--- src/rtl/apb_slave_regfile.sv ---
// APB slave with a read-only ID register at index 0, read/write registers above it,
// and a programmable number of wait states before each transfer completes.
module apb_slave_regfile #(
  parameter int                    ADDR_WIDTH  = 32,
  parameter int                    DATA_WIDTH  = 32,
  parameter int                    NUM_REGS    = 16,
  parameter int                    WAIT_STATES = 1,
  parameter logic [DATA_WIDTH-1:0] ID_VALUE    = 32'hA9B0_0001
) (
  input  logic                  pclk,
  input  logic                  preset,
  input  logic [ADDR_WIDTH-1:0] paddr,
  input  logic                  psel,
  input  logic                  penable,
  input  logic                  pwrite,
  input  logic [DATA_WIDTH-1:0] pwdata,
  output logic                  pready,
  output logic [DATA_WIDTH-1:0] prdata,
  output logic                  pslverr
);

  localparam int IDX_W = ADDR_WIDTH - 2;
  localparam int REG_W = (NUM_REGS > 1) ? $clog2(NUM_REGS) : 1;

  typedef enum logic {IDLE, ACCESS} state_t;

  state_t                  state_q, state_d;
  logic [3:0]              cnt_q, cnt_d;
  logic [ADDR_WIDTH-1:0]   addr_q, addr_d;
  logic                    write_q, write_d;
  logic [DATA_WIDTH-1:0]   wdata_q, wdata_d;
  logic [DATA_WIDTH-1:0]   regs_q [NUM_REGS];
  logic [DATA_WIDTH-1:0]   regs_d [NUM_REGS];

  logic [IDX_W-1:0]        idx;
  logic [REG_W-1:0]        reg_sel;
  logic                    err;
  logic [DATA_WIDTH-1:0]   rdata;

  // Decode works only on the setup-phase snapshot, never on the live bus.
  assign idx     = addr_q[ADDR_WIDTH-1:2];
  assign reg_sel = idx[REG_W-1:0];
  assign err     = (addr_q[1:0] != 2'b00) ||
                   (idx >= IDX_W'(NUM_REGS)) ||
                   (write_q && (idx == '0));
  assign rdata   = (idx == '0) ? ID_VALUE : regs_q[reg_sel];

  // Reset gating keeps a transfer that would complete in the reset cycle invisible.
  assign pready  = !preset && (state_q == ACCESS) && psel && penable && (cnt_q == 4'd0);
  assign pslverr = pready && err;
  assign prdata  = (pready && !err && !write_q) ? rdata : '0;

  always_comb begin
    // NOTE: every _d gets a default first so no path through the block infers a latch.
    state_d = state_q;
    cnt_d   = cnt_q;
    addr_d  = addr_q;
    write_d = write_q;
    wdata_d = wdata_q;
    regs_d  = regs_q;

    unique case (state_q)
      IDLE: begin
        if (psel && !penable) begin
          addr_d  = paddr;
          write_d = pwrite;
          wdata_d = pwdata;
          cnt_d   = 4'(WAIT_STATES);
          state_d = ACCESS;
        end
      end
      ACCESS: begin
        if (!psel) begin
          state_d = IDLE;
        end else if (penable) begin
          if (cnt_q != 4'd0) begin
            cnt_d = cnt_q - 4'd1;
          end else begin
            state_d = IDLE;
            if (write_q && !err) regs_d[reg_sel] = wdata_q;
          end
        end
      end
      default: state_d = IDLE;
    endcase
  end

  always_ff @(posedge pclk) begin
    // NOTE: state uses non-blocking assignments so every flop samples pre-edge values.
    if (preset) begin
      state_q <= IDLE;
      cnt_q   <= '0;
      addr_q  <= '0;
      write_q <= 1'b0;
      wdata_q <= '0;
      // NOTE: the register array is reset because software relies on it reading zero.
      for (int i = 0; i < NUM_REGS; i++) regs_q[i] <= '0;
    end else begin
      state_q <= state_d;
      cnt_q   <= cnt_d;
      addr_q  <= addr_d;
      write_q <= write_d;
      wdata_q <= wdata_d;
      regs_q  <= regs_d;
    end
  end

endmodule

--- config.mk ---
export PLATFORM = asap7
export DESIGN_NAME = apb_slave_regfile
export DESIGN_NICKNAME = d
export VERILOG_FILES = /design/src/rtl/apb_slave_regfile.sv
export SDC_FILE = /design/constraint.sdc
export NUM_CORES = 1
export LEC_CHECK = 0
export ABC_AREA = 1
export BUFFER_PORTS_ARGS = -buffer_cell BUFx4_ASAP7_75t_R
export CORE_UTILIZATION = 40
export CORNER = BC
export DETAILED_ROUTE_END_ITERATION = 16
export GPL_ROUTABILITY_DRIVEN = 0
export PLACE_DENSITY = 0.65
export SYNTH_ARGS = -nofsm -noshare
export SYNTH_HDL_FRONTEND = slang
export SYNTH_SLANG_ARGS = --single-unit
--- constraint.sdc ---
# times in ps, capacitances in fF
create_clock -name pclk -period 340 [get_ports pclk]
set_input_delay 68 -clock pclk [delete_from_list [all_inputs] [get_ports pclk]]
set_output_delay 68 -clock pclk [all_outputs]
set_load 5 [all_outputs]
==> load_flow_metrics.sql, run 1 <==
INSERT INTO impl_metrics (metric_group, metric, value, unit) VALUES
('setup_path', 'cp-end-kind', 'primary output', ''),
('synthesis', 'ys_warn_count', '1', ''),
('pwr', 'report.power.total', '5.17', 'mW'),
('layout', 'final_core_util', '44.2', '%'),
('detailed_routing', 'vias_per_cell', '7.56', ''),
('sta', 'max_slew_margin', '-7.47', '%'),
('pwr', 'net-switching-power', '1.29', 'mW'),
('setup_path', 'startpoint_type', 'flop', ''),
('sta', 'final.min_clock_period', '374', 'ps'),
('global_route', 'grt_first_pass_wirelength', '14100', 'um'),
('sta', 'fin_hold_ws', '7.64', 'ps'),
('layout', 'insertedDiodeCount', '0', ''),
('setup_path', 'worst_reg2reg_path_endpoint', 'regs_q[404]', ''),
('setup_path', 'crit_required', '272', 'ps'),
('detailed_routing', 'detail_route.wirelength', '9420', 'um'),
('die', 'design.portCount', '103', ''),
('pwr', 'power-per-cell-area', '11300', 'nW/um^2'),
('min_path', 'min_delay_path_depth', '2', ''),
('synthesis', 'yosys.cell_count.top_type', 'DFFHQNx1', ''),
('sta', 'maxClockFrequency', '2670', 'MHz'),
('sta', 'final.setup_skew', '10.3', 'ps'),
('synthesis', 'synth.lib_cells_used.distinct', '36', ''),
('layout', 'area.growth.synth_to_final', '9.46', '%'),
('placement', 'placed_cells_incl_taps', '3464', ''),
('run_status', 'status', 'finished with violations', ''),
('synthesis', 'synth_cells', '3225', ''),
('setup_path', 'worst-path-stages', '8', ''),
('sta', 'setup_violation_total_in_the_final_timing_report', '57', ''),
('placement', 'dpl.hpwl', '5780', 'um'),
('clock_network', 'cts.reportedPaths.clkPinSlew', '15', 'ps'),
('setup_path', 'worst-r2r-cell-count', '10', ''),
('clock_network', 'num_cts_buffers', '29', ''),
('global_route', 'grt_start_max_net_pins', '183', ''),
('synthesis', 'synth-async-reset-ratio', '0', '%'),
('pwr', 'vdd_drop_max', '6.10', 'mV'),
('die', 'initial_core_util', '40.4', '%'),
('die', 'row_count', '119', ''),
('pwr', 'power_share_of_the_clock_group', '40.3', '%'),
('pwr', 'switching_share', '24.9', '%'),
('synthesis', 'dominantRegCellSynth', 'DFFHQNx1', ''),
('die', 'die_h', '34.4', 'um'),
('setup_path', 'arrival_worst_endpoint', '306', 'ps'),
('sta', 'fin_crit_sh', '110', '%'),
('clock_network', 'clock_latency', '80', 'ps'),
('pwr', 'cellLeakagePower', '311', 'nW'),
('detailed_routing', 'drtPass1Iterations', '4', ''),
('layout', 'finish.net_count', '3335', ''),
('global_route', 'first_global_vias', '23900', ''),
('setup_path', 'worst-path-buf-inv', '3', ''),
('die', 'die_x', '34.4', 'um'),
('sta', 'hold_viol', '0', ''),
('die', 'die_area', '1180', 'sq um'),
('min_path', 'hold_end', 'wdata_q[10]', ''),
('synthesis', 'syn_area', '419', 'sq um'),
('pwr', 'power_frac_comb', '11.9', '%'),
('synthesis', 'synth_nets', '3294', ''),
('sta', 'final_max_slew_viol_count', '23', ''),
('sta', 'rsz_0062_raised_after_global_routing', 'true', ''),
('layout', 'drive_gt1_share', '36.0', '%'),
('layout', 'final_area', '459', 'sq um'),
('clock_network', 'bufs_on_longest_clock_path', '3', ''),
('detailed_routing', 'route.antenna.remaining_nets', '0', ''),
('clock_network', 'cts_sink_cnt', '550', ''),
('run_status', 'violations', 'max-slew violations, negative setup slack', ''),
('run', 'drv_cap', '0', ''),
('synthesis', 'ys_seq_elements', '550', ''),
('layout', 'finalNonFillerCells', '3586', ''),
('sta', 'setup_ws', '-34.1', 'ps'),
('pwr', 'power.sequential.fraction', '47.8', '%'),
('setup_path', 'critPathMaxFanout', '30', ''),
('synthesis', 'synth.top_cells.by_count', 'DFFHQNx1 (550), AND2x2 (499), OAI21x1 (494), NOR2x1 (423), INVx1 (314)', '');
[worst reg2reg max path, delay by kind of cell (launching register included)]
| kind | cells | stage delay (ps) |
|---|---|---|
| AOI/OAI and AO/OA | 1 | 19 |
| buffers and inverters | 2 | 67 |
| DFF | 1 | 54 |
| and+or+nand+nor | 7 | 146 |
[power groups by stage]
stage,clock (mW),sequential (mW),combinational [mW]
final,2.08,2.47,0.618
after global routing,2.16,2.47,0.634
after CTS,2.10,2.48,0.600
after detailed placement,0,2.56,0.540
after global placement,0,2.56,0.539
after floorplan,0,2.56,0.420
[metrics by stage]
step | setup WS (ps) | TNS (ps)
2_1_floorplan | 26.1 | 0
3_3_place_gp | 4.82 | 0
3_5_place_dp | 4.35 | 0
4_1_cts | -32.5 | -830
5_1_grt | -41.5 | -1185
6_report | -34.1 | -1017
[kinds of logic (layout without fill, tap and decap cells)]
logic type	count (synthesis)	after routing	synth area share [%]
AOI/OAI and AO/OA	969	969	27.8
buffers and inverters	578	641	8.42
and+or+nand+nor	1128	1128	25.5
DFF	550	550	38.3
[layer usage]
layer	GRT usage, %	routed length, um	vias to the layer above
M7	0	0	-
M6	0	0	0
M5	0.889	101	0
M4	1.60	743	87
M3	18.1	4350	1129
M2	25.0	4230	15400
M1	-	-	10500
[repair_timing]
item	in CTS	in global routing
gates cloned	13	3
setup buffers	35	14
gates resized for setup	160	18
hold buffers	1	0
hold endpoints to repair	1	0
endpoints found under the setup margin	33	33
pin swaps	60	33
[layout make-up]
cell class                      instances  area, sq um
Tap cell                              298         8.69
Fill cell                            5041          579
Sequential cell                       550          160
Timing Repair Buffer                  273         36.4
Inverter                              315         14.1
Clock buffer                           49         14.0
Clock inverter                          4        0.394
Multi-Input combinational cell       2097          225
[cell usage in the layout, fill, tap and decap left out, drive strengths merged, types with 24 or more instances in the layout]
cell type	netlist	routed
AOI21	24	24
AOI22	104	104
BUF	263	322
NOR2	516	516
AND2	499	499
NAND2	59	59
OA21	108	108
OA22	80	80
DFFHQN	550	550
INV	315	319
OAI21	494	494
AO21	83	83
AND3	24	24
OA211	30	30
[worst max path at each step]
| stage | start | end | slack (ps) |
|---|---|---|---|
| after floorplan | penable | prdata[11] | 26 |
| after global placement | addr_q[4] | prdata[19] | 5 |
| after detailed placement | addr_q[4] | prdata[19] | 4 |
| after CTS | addr_q[2] | prdata[19] | -33 |
| after global routing | addr_q[2] | prdata[27] | -42 |
| final | addr_q[2] | prdata[17] | -34 |
[registers in the layout, summed over array words and instances, names as in the netlist]
signal / flops
cnt_q: 4
write_q: 1
wdata_q: 32
addr_q: 32
regs_q: 480
state_q: 1
Power figures use the tool's default switching activity.
==> inputs of run 2 (changes only) <==
--- a/config.mk
+++ b/config.mk
@@ -7,11 +7,13 @@
 export LEC_CHECK = 0
 export ABC_AREA = 1
 export BUFFER_PORTS_ARGS = -buffer_cell BUFx4_ASAP7_75t_R
+export CELL_PAD_IN_SITES_DETAIL_PLACEMENT = 0
+export CELL_PAD_IN_SITES_GLOBAL_PLACEMENT = 2
 export CORE_UTILIZATION = 40
 export CORNER = BC
 export DETAILED_ROUTE_END_ITERATION = 16
 export GPL_ROUTABILITY_DRIVEN = 0
-export PLACE_DENSITY = 0.65
+export PLACE_DENSITY = 0.86
 export SYNTH_ARGS = -nofsm -noshare
 export SYNTH_HDL_FRONTEND = slang
 export SYNTH_SLANG_ARGS = --single-unit
==> run 2 against run 1 <==
The flow still finishes with violations (max-slew violations, negative setup slack). Clock skew grew 1.1 ps. Critical endpoint is now prdata[8]. Die area is the same. Non-clock buffer count grew 78. Sequential share of layout area shrank 0.26 points. Count of clock-buffer cells in the layout shrank 2. Hold slack lost 0.28 ps. Wire length grew 4.0%. First-iteration DRC count grew 5.4%.
==> load_flow_metrics.sql, run 2 (synthesis gave the netlist of run 1 again) <==
INSERT INTO impl_metrics (metric_group, metric, value, unit) VALUES
('die', 'die_area', '1180', 'sq um'),
('min_path', 'holdCritPathClass', 'in -> reg', ''),
('min_path', 'hold_path.startpoint', 'preset', ''),
('global_route', 'grt_use_total', '9.52', '%'),
('die', 'fp.coreArea', '1040', 'sq um'),
('detailed_routing', 'vias_per_cell', '7.51', ''),
('detailed_routing', 'm3_length', '4490', 'um'),
('die', 'initial_core_util', '40.4', '%'),
('clock_network', 'cts_sink_cnt', '550', ''),
('clock_network', 'bufs_on_longest_clock_path', '3', ''),
('placement', 'buffer_ports.inserted', '102', ''),
('clock_network', 'num_cts_buffers', '30', ''),
('setup_path', 'worst-r2r-cell-count', '13', ''),
('clock_network', 'clock_tree_from_tritoncts', 'built', ''),
('sta', 'rsz_0062_raised_after_global_routing', 'true', ''),
('clock_network', 'clock_latency', '83', 'ps'),
('sta', 'maxClockFrequency', '2640', 'MHz'),
('die', 'die_h', '34.4', 'um'),
('clock_network', 'cts.reportedPaths.clkPinSlew', '14', 'ps'),
('run_status', 'status', 'finished with violations', ''),
('setup_path', 'arrival_worst_endpoint', '311', 'ps'),
('sta', 'setup_ws', '-38.9', 'ps'),
('placement', 'preCtsSetupSlack', '14.0', 'ps'),
('layout', 'area.growth.synth_to_final', '10.3', '%'),
('detailed_routing', 'detail_route.wirelength', '9800', 'um'),
('sta', 'setup_violation_total_in_the_final_timing_report', '32', ''),
('global_route', 'first_global_vias', '24200', ''),
('die', 'row_count', '119', ''),
('layout', 'finish.net_count', '3416', ''),
('layout', 'insertedDiodeCount', '0', ''),
('die', 'design.portCount', '103', ''),
('setup_path', 'timing.reg2reg.setup_slack', '3', 'ps'),
('setup_path', 'critPathMaxFanout', '18', ''),
('min_path', 'hold_end', 'cnt_q[0]', ''),
('layout', 'commonest_non_fill_non_tap_cell_in_the_layout', 'DFFHQNx1', ''),
('placement', 'dpl.hpwl', '5980', 'um'),
('pwr', 'cellLeakagePower', '315', 'nW'),
('detailed_routing', 'drt_first_iter_violations', '369', ''),
('detailed_routing', 'route.antenna.remaining_nets', '0', ''),
('layout', 'final_core_util', '44.5', '%'),
('setup_path', 'critPathKind', 'reg -> out', ''),
('layout', 'drive_gt1_share', '37.3', '%'),
('sta', 'final.min_clock_period', '379', 'ps'),
('setup_path', 'crit_required', '272', 'ps'),
('detailed_routing', 'via_count', '27500', ''),
('die', 'die_x', '34.4', 'um'),
('layout', 'layout_top_registers', 'regs_q x480, addr_q x32, wdata_q x32', ''),
('setup_path', 'cp-end-kind', 'primary output', ''),
('detailed_routing', 'detail_route.wirelength.m2', '4490', 'um'),
('sta', 'max_slew_margin', '-1.97', '%'),
('global_route', 'globalRouteOverflowTotal', '0', ''),
('detailed_routing', 'm4_length', '698', 'um'),
('sta', 'hold_viol', '0', ''),
('pwr', 'report.power.total', '5.02', 'mW'),
('layout', 'mostFrequentLayoutCells', 'DFFHQNx1 (549), AND2x2 (498), OAI21x1 (494)', ''),
('run_status', 'violations', 'max-slew violations, negative setup slack', ''),
('setup_path', 'startpoint_type', 'flop', ''),
('setup_path', 'worst_reg2reg_path_endpoint', 'regs_q[399]', ''),
('layout', 'max_flop_register', 'regs_q', ''),
('clock_network', 'cts_root_buf', 'BUFx8', ''),
('pwr', 'power-per-cell-area', '10900', 'nW/um^2'),
('sta', 'fin_crit_sh', '111', '%'),
('detailed_routing', 'post-route-drc-count', '0', ''),
('sta', 'worst_tran_pin_value', '326', 'ps'),
('min_path', 'min_delay_path_depth', '3', ''),
('pwr', 'vdd_drop_max', '4.97', 'mV'),
('global_route', 'grt_start_max_net_pins', '100', ''),
('detailed_routing', 'drtPass1Iterations', '3', ''),
('setup_path', 'r2r-start', 'addr_q[3]', ''),
('sta', 'final_max_slew_viol_count', '12', ''),
('global_route', 'grt_first_pass_wirelength', '14300', 'um'),
('clock_network', 'htree_levels', '1', ''),
('detailed_routing', 'routedWlPerCell', '2.67', 'um'),
('sta', 'final.setup_skew', '11.4', 'ps'),
('layout', 'largest_register_ffs', '480', ''),
('run', 'drv_cap', '0', '');
-- run 2: worst max path at each step --
stage	slack [ps]	startpoint	depth (start not counted)	endpoint
after floorplan	26	penable	8	prdata[11]
after global placement	14	addr_q[4]	9	prdata[26]
after detailed placement	14	addr_q[4]	9	prdata[26]
after CTS	-42	addr_q[17]	12	prdata[18]
after global routing	-52	addr_q[3]	12	prdata[18]
final	-39	addr_q[2]	9	prdata[8]
-- run 2: power breakdown --
part	switching (mW)	internal, mW	leakage, nW
sequential	0.0117	2.46	90.6
combinational	0.371	0.235	212
clock	0.913	1.03	12.6
-- run 2: cell type report --
cell class / count / area, sq um
Timing Repair Buffer: 351 / 40.7
Tap cell: 298 / 8.69
Clock buffer: 47 / 12.3
Multi-Input combinational cell: 2099 / 225
Clock inverter: 7 / 0.875
Inverter: 315 / 14.0
Sequential cell: 550 / 160
Fill cell: 5174 / 576
-- run 2: through the flow --
| stage | hold slack (ps) | instances | setup TNS, ps | cell area, sq um |
|---|---|---|---|---|
| after CTS | 0.166 | 3609 | -1156 | 454 |
| after global routing | 1.53 | 3667 | -1507 | 462 |
| after global placement | 47.2 | 3473 | 0 | 431 |
| final | 7.36 | 3667 | -1017 | 462 |
| after floorplan | 45.9 | 3225 | 0 | 419 |
| after detailed placement | 47.3 | 3473 | 0 | 431 |
-- run 2: timing repair --
item	CTS	global route
endpoints found under the setup margin	33	234
cloned	6	10
pin swaps	16	46
setup buffers	21	48
hold endpoints to repair	55	0
resized for setup	105	34
hold buffers	55	0
-- run 2: worst max-delay path, stage by stage (launching register included) --
cell	delay [ps]
DFFHQNx2	53
BUFx6f	17
NOR2x2	18
BUFx4f	23
BUFx8	25
AOI22x1	14
AO21x1	16
AND4x1	27
NOR2x2	11
BUFx6f	15
-- run 2: per-layer routing --
layer / GRT usage, % / part of all wire (%) / up-vias
M1: - / - / 10700
M2: 25.6 / 46 / 15600
M3: 18.4 / 46 / 1124
M4: 1.55 / 7.1 / 104
M5: 0.823 / 1.1 / 4
M6: 0.0518 / 0.071 / 0
M7: 0 / 0 / -
==> inputs of run 3 (changes only) <==
--- a/config.mk
+++ b/config.mk
@@ -9,6 +9,7 @@
 export BUFFER_PORTS_ARGS = -buffer_cell BUFx4_ASAP7_75t_R
 export CELL_PAD_IN_SITES_DETAIL_PLACEMENT = 0
 export CELL_PAD_IN_SITES_GLOBAL_PLACEMENT = 2
+export CORE_MARGIN = 1
 export CORE_UTILIZATION = 40
 export CORNER = BC
 export DETAILED_ROUTE_END_ITERATION = 16
==> constraint.sdc (replaced) <==
# times in ps, capacitances in fF
create_clock -name pclk -period 350 [get_ports pclk]
set_input_delay 70 -clock pclk [delete_from_list [all_inputs] [get_ports pclk]]
set_output_delay 70 -clock pclk [all_outputs]
set_load 5 [all_outputs]
==> run 3 against run 2 <==
The run still ends with max-slew violations, negative setup slack unresolved. Cell area up 0.70%. Flip-flop and latch count stayed put. Clock skew increased by 1.9 ps. Setup slack got worse by 190 ps.
==> load_flow_metrics.sql, run 3 (synthesis gave the netlist of run 1 again) <==
INSERT INTO impl_metrics (metric_group, metric, value, unit) VALUES
('run_status', 'status', 'finished with violations', ''),
('run_status', 'violations', 'max-slew violations, negative setup slack', ''),
('clock_network', 'bufs_on_longest_clock_path', '3', ''),
('sta', 'setup-tns-final', '-4772', 'ps'),
('setup_path', 'r2r-start', 'addr_q[10]', ''),
('global_route', 'first_global_vias', '24000', ''),
('setup_path', 'crit_path_end', 'prdata[29]', ''),
('detailed_routing', 'vias_per_cell', '7.68', ''),
('sta', 'worst_tran_pin_value', '563', 'ps'),
('layout', 'commonest_non_fill_non_tap_cell_in_the_layout', 'DFFHQNx1', ''),
('sta', 'final.min_clock_period', '582', 'ps'),
('clock_network', 'htree_levels', '1', ''),
('setup_path', 'critPathKind', 'reg -> out', ''),
('setup_path', 'worst_reg2reg_path_endpoint', 'regs_q[16]', ''),
('sta', 'rsz_0062_raised_after_global_routing', 'true', ''),
('sta', 'fin_crit_sh', '166', '%'),
('global_route', 'grt_start_max_net_pins', '100', ''),
('setup_path', 'crit_top_cell', 'BUFx6f', ''),
('detailed_routing', 'drtPass1Iterations', '5', ''),
('setup_path', 'crit_path_top_delay_cell', 'OA221x2', ''),
('layout', 'layout_top_registers', 'regs_q x480, addr_q x32, wdata_q x32', ''),
('layout', 'drive_gt1_share', '37.3', '%'),
('setup_path', 'max_stage_delay', '105', 'ps'),
('pwr', 'power-per-cell-area', '10700', 'nW/um^2'),
('die', 'fp.coreArea', '1040', 'sq um'),
('detailed_routing', 'route.antenna.remaining_nets', '0', ''),
('clock_network', 'cts_root_buf', 'BUFx8', ''),
('setup_path', 'arrival_worst_endpoint', '512', 'ps'),
('detailed_routing', 'drt_first_iter_violations', '444', ''),
('setup_path', 'cp-end-kind', 'primary output', ''),
('detailed_routing', 'm3_length', '4710', 'um'),
('detailed_routing', 'm4_length', '983', 'um'),
('clock_network', 'clock_tree_from_tritoncts', 'built', ''),
('setup_path', 'crit_required', '280', 'ps'),
('setup_path', 'worst-path-stages', '7', ''),
('die', 'initial_core_util', '40.4', '%'),
('sta', 'final.setup_skew', '13.3', 'ps'),
('layout', 'finish.net_count', '3392', ''),
('detailed_routing', 'routedWlPerCell', '2.84', 'um'),
('clock_network', 'clock_latency', '83', 'ps'),
('layout', 'largest_register_ffs', '480', ''),
('setup_path', 'timing.critical_path.cells', 'NAND2x2 -> BUFx6f -> BUFx24 -> OA221x2 -> OA21x2 -> AOI21x1 -> BUFx6f', ''),
('detailed_routing', 'detail_route.wirelength.m2', '4520', 'um'),
('sta', 'max_slew_margin', '-76.1', '%'),
('sta', 'setup_ws', '-232', 'ps'),
('clock_network', 'cts.reportedPaths.clkPinSlew', '17', 'ps'),
('layout', 'final_core_util', '44.8', '%'),
('placement', 'dpl.hpwl', '5870', 'um'),
('sta', 'maxClockFrequency', '1720', 'MHz'),
('clock_network', 'cts_sink_cnt', '550', ''),
('pwr', 'vdd_drop_max', '6.88', 'mV'),
('setup_path', 'startpoint_type', 'flop', ''),
('layout', 'mostFrequentLayoutCells', 'DFFHQNx1 (546), AND2x2 (498), OAI21x1 (494)', ''),
('clock_network', 'num_cts_buffers', '31', ''),
('detailed_routing', 'via_count', '28000', ''),
('detailed_routing', 'post-route-drc-count', '0', ''),
('global_route', 'globalRouteOverflowTotal', '0', ''),
('setup_path', 'timing.reg2reg.setup_slack', '4', 'ps'),
('setup_path', 'critPathMaxFanout', '99', ''),
('min_path', 'holdCritPathClass', 'in -> reg', ''),
('die', 'die_h', '34.4', 'um'),
('placement', 'buffer_ports.inserted', '102', ''),
('layout', 'area.growth.synth_to_final', '11.0', '%'),
('layout', 'insertedDiodeCount', '0', ''),
('setup_path', 'crit_path_start', 'addr_q[2]', ''),
('run', 'drv_cap', '0', ''),
('setup_path', 'worst-r2r-cell-count', '14', ''),
('pwr', 'cellLeakagePower', '325', 'nW'),
('sta', 'setup_violation_total_in_the_final_timing_report', '32', ''),
('global_route', 'grt_first_pass_wirelength', '14900', 'um'),
('sta', 'hold_viol', '0', ''),
('sta', 'final_max_slew_viol_count', '57', ''),
('die', 'die_area', '1180', 'sq um'),
('global_route', 'grt_use_total', '10.1', '%'),
('die', 'row_count', '119', ''),
('die', 'design.portCount', '103', ''),
('setup_path', 'worst-path-buf-inv', '3', ''),
('detailed_routing', 'detail_route.wirelength', '10400', 'um'),
('die', 'die_x', '34.4', 'um'),
('setup_path', 'worst_path_dominant_cell_family', 'compound AO/OA/AOI/OAI gates', ''),
('layout', 'max_flop_register', 'regs_q', '');
-- run 3: cell count changes in the layout (fill, tap and decap cells not counted), sizes merged --
cell	delta
NAND3	+1
NOR2	+1
BUF	-24
INV	+1
CKINVDC	-1
-- run 3: cell type report --
type                       instances  area [sq um]
fill                            5051           572
timing repair buffer             324          42.3
inverter                         315          14.0
multi-input combinational       2101           226
sequential                       550           160
clock inverter                     7         0.685
clock buffer                      50          13.4
tap                              298          8.69
-- run 3: worst min-delay path by stage --
| stage | startpoint | end | slack, ps | cells past startpoint |
|---|---|---|---|---|
| after global placement | regs_q[415] | regs_q[415] | 47 | 2 |
| after detailed placement | regs_q[415] | regs_q[415] | 47 | 2 |
| final | pwdata[29] | wdata_q[29] | 6 | 2 |
| after CTS | pwdata[26] | wdata_q[26] | 0.3 | 2 |
| after floorplan | regs_q[415] | regs_q[415] | 46 | 2 |
| after global routing | pwdata[29] | wdata_q[29] | 2 | 2 |
-- run 3: metrics by stage --
step / power [mW] / hold slack (ps) / setup slack, ps / instances / instance area [sq um]
2_1_floorplan: 2.89 / 45.9 / 32.1 / 3225 / 419
3_3_place_gp: 3.01 / 46.8 / 12.7 / 3454 / 429
3_5_place_dp: 3.00 / 47.2 / 11.2 / 3454 / 429
4_1_cts: 5.01 / 0.329 / -39.8 / 3574 / 456
5_1_grt: 5.09 / 1.99 / -208 / 3645 / 465
6_report: 5.00 / 5.54 / -232 / 3645 / 465
-- run 3: routing by layer --
layer,vias to the layer above,part of all wire [%],global-route usage [%]
M2,15900,44,26.7
M3,1383,45,19.3
M7,-,0,0
M6,0,0,0
M5,0,1.4,1.00
M4,126,9.5,2.25
M1,10600,-,-
-- run 3: timing repair --
item	in CTS	in global routing
hold buffers	1	0
resized for setup	139	56
setup buffers	43	66
pin swaps	33	75
gates cloned	19	6
setup endpoints to repair	33	132
hold endpoints to repair	1	0
-- run 3: power by group --
group / switching [mW] / internal [mW] / total [mW]
registers: 0.0116 / 2.39 / 2.40
logic: 0.373 / 0.222 / 0.595
clock network: 0.898 / 1.10 / 2.00
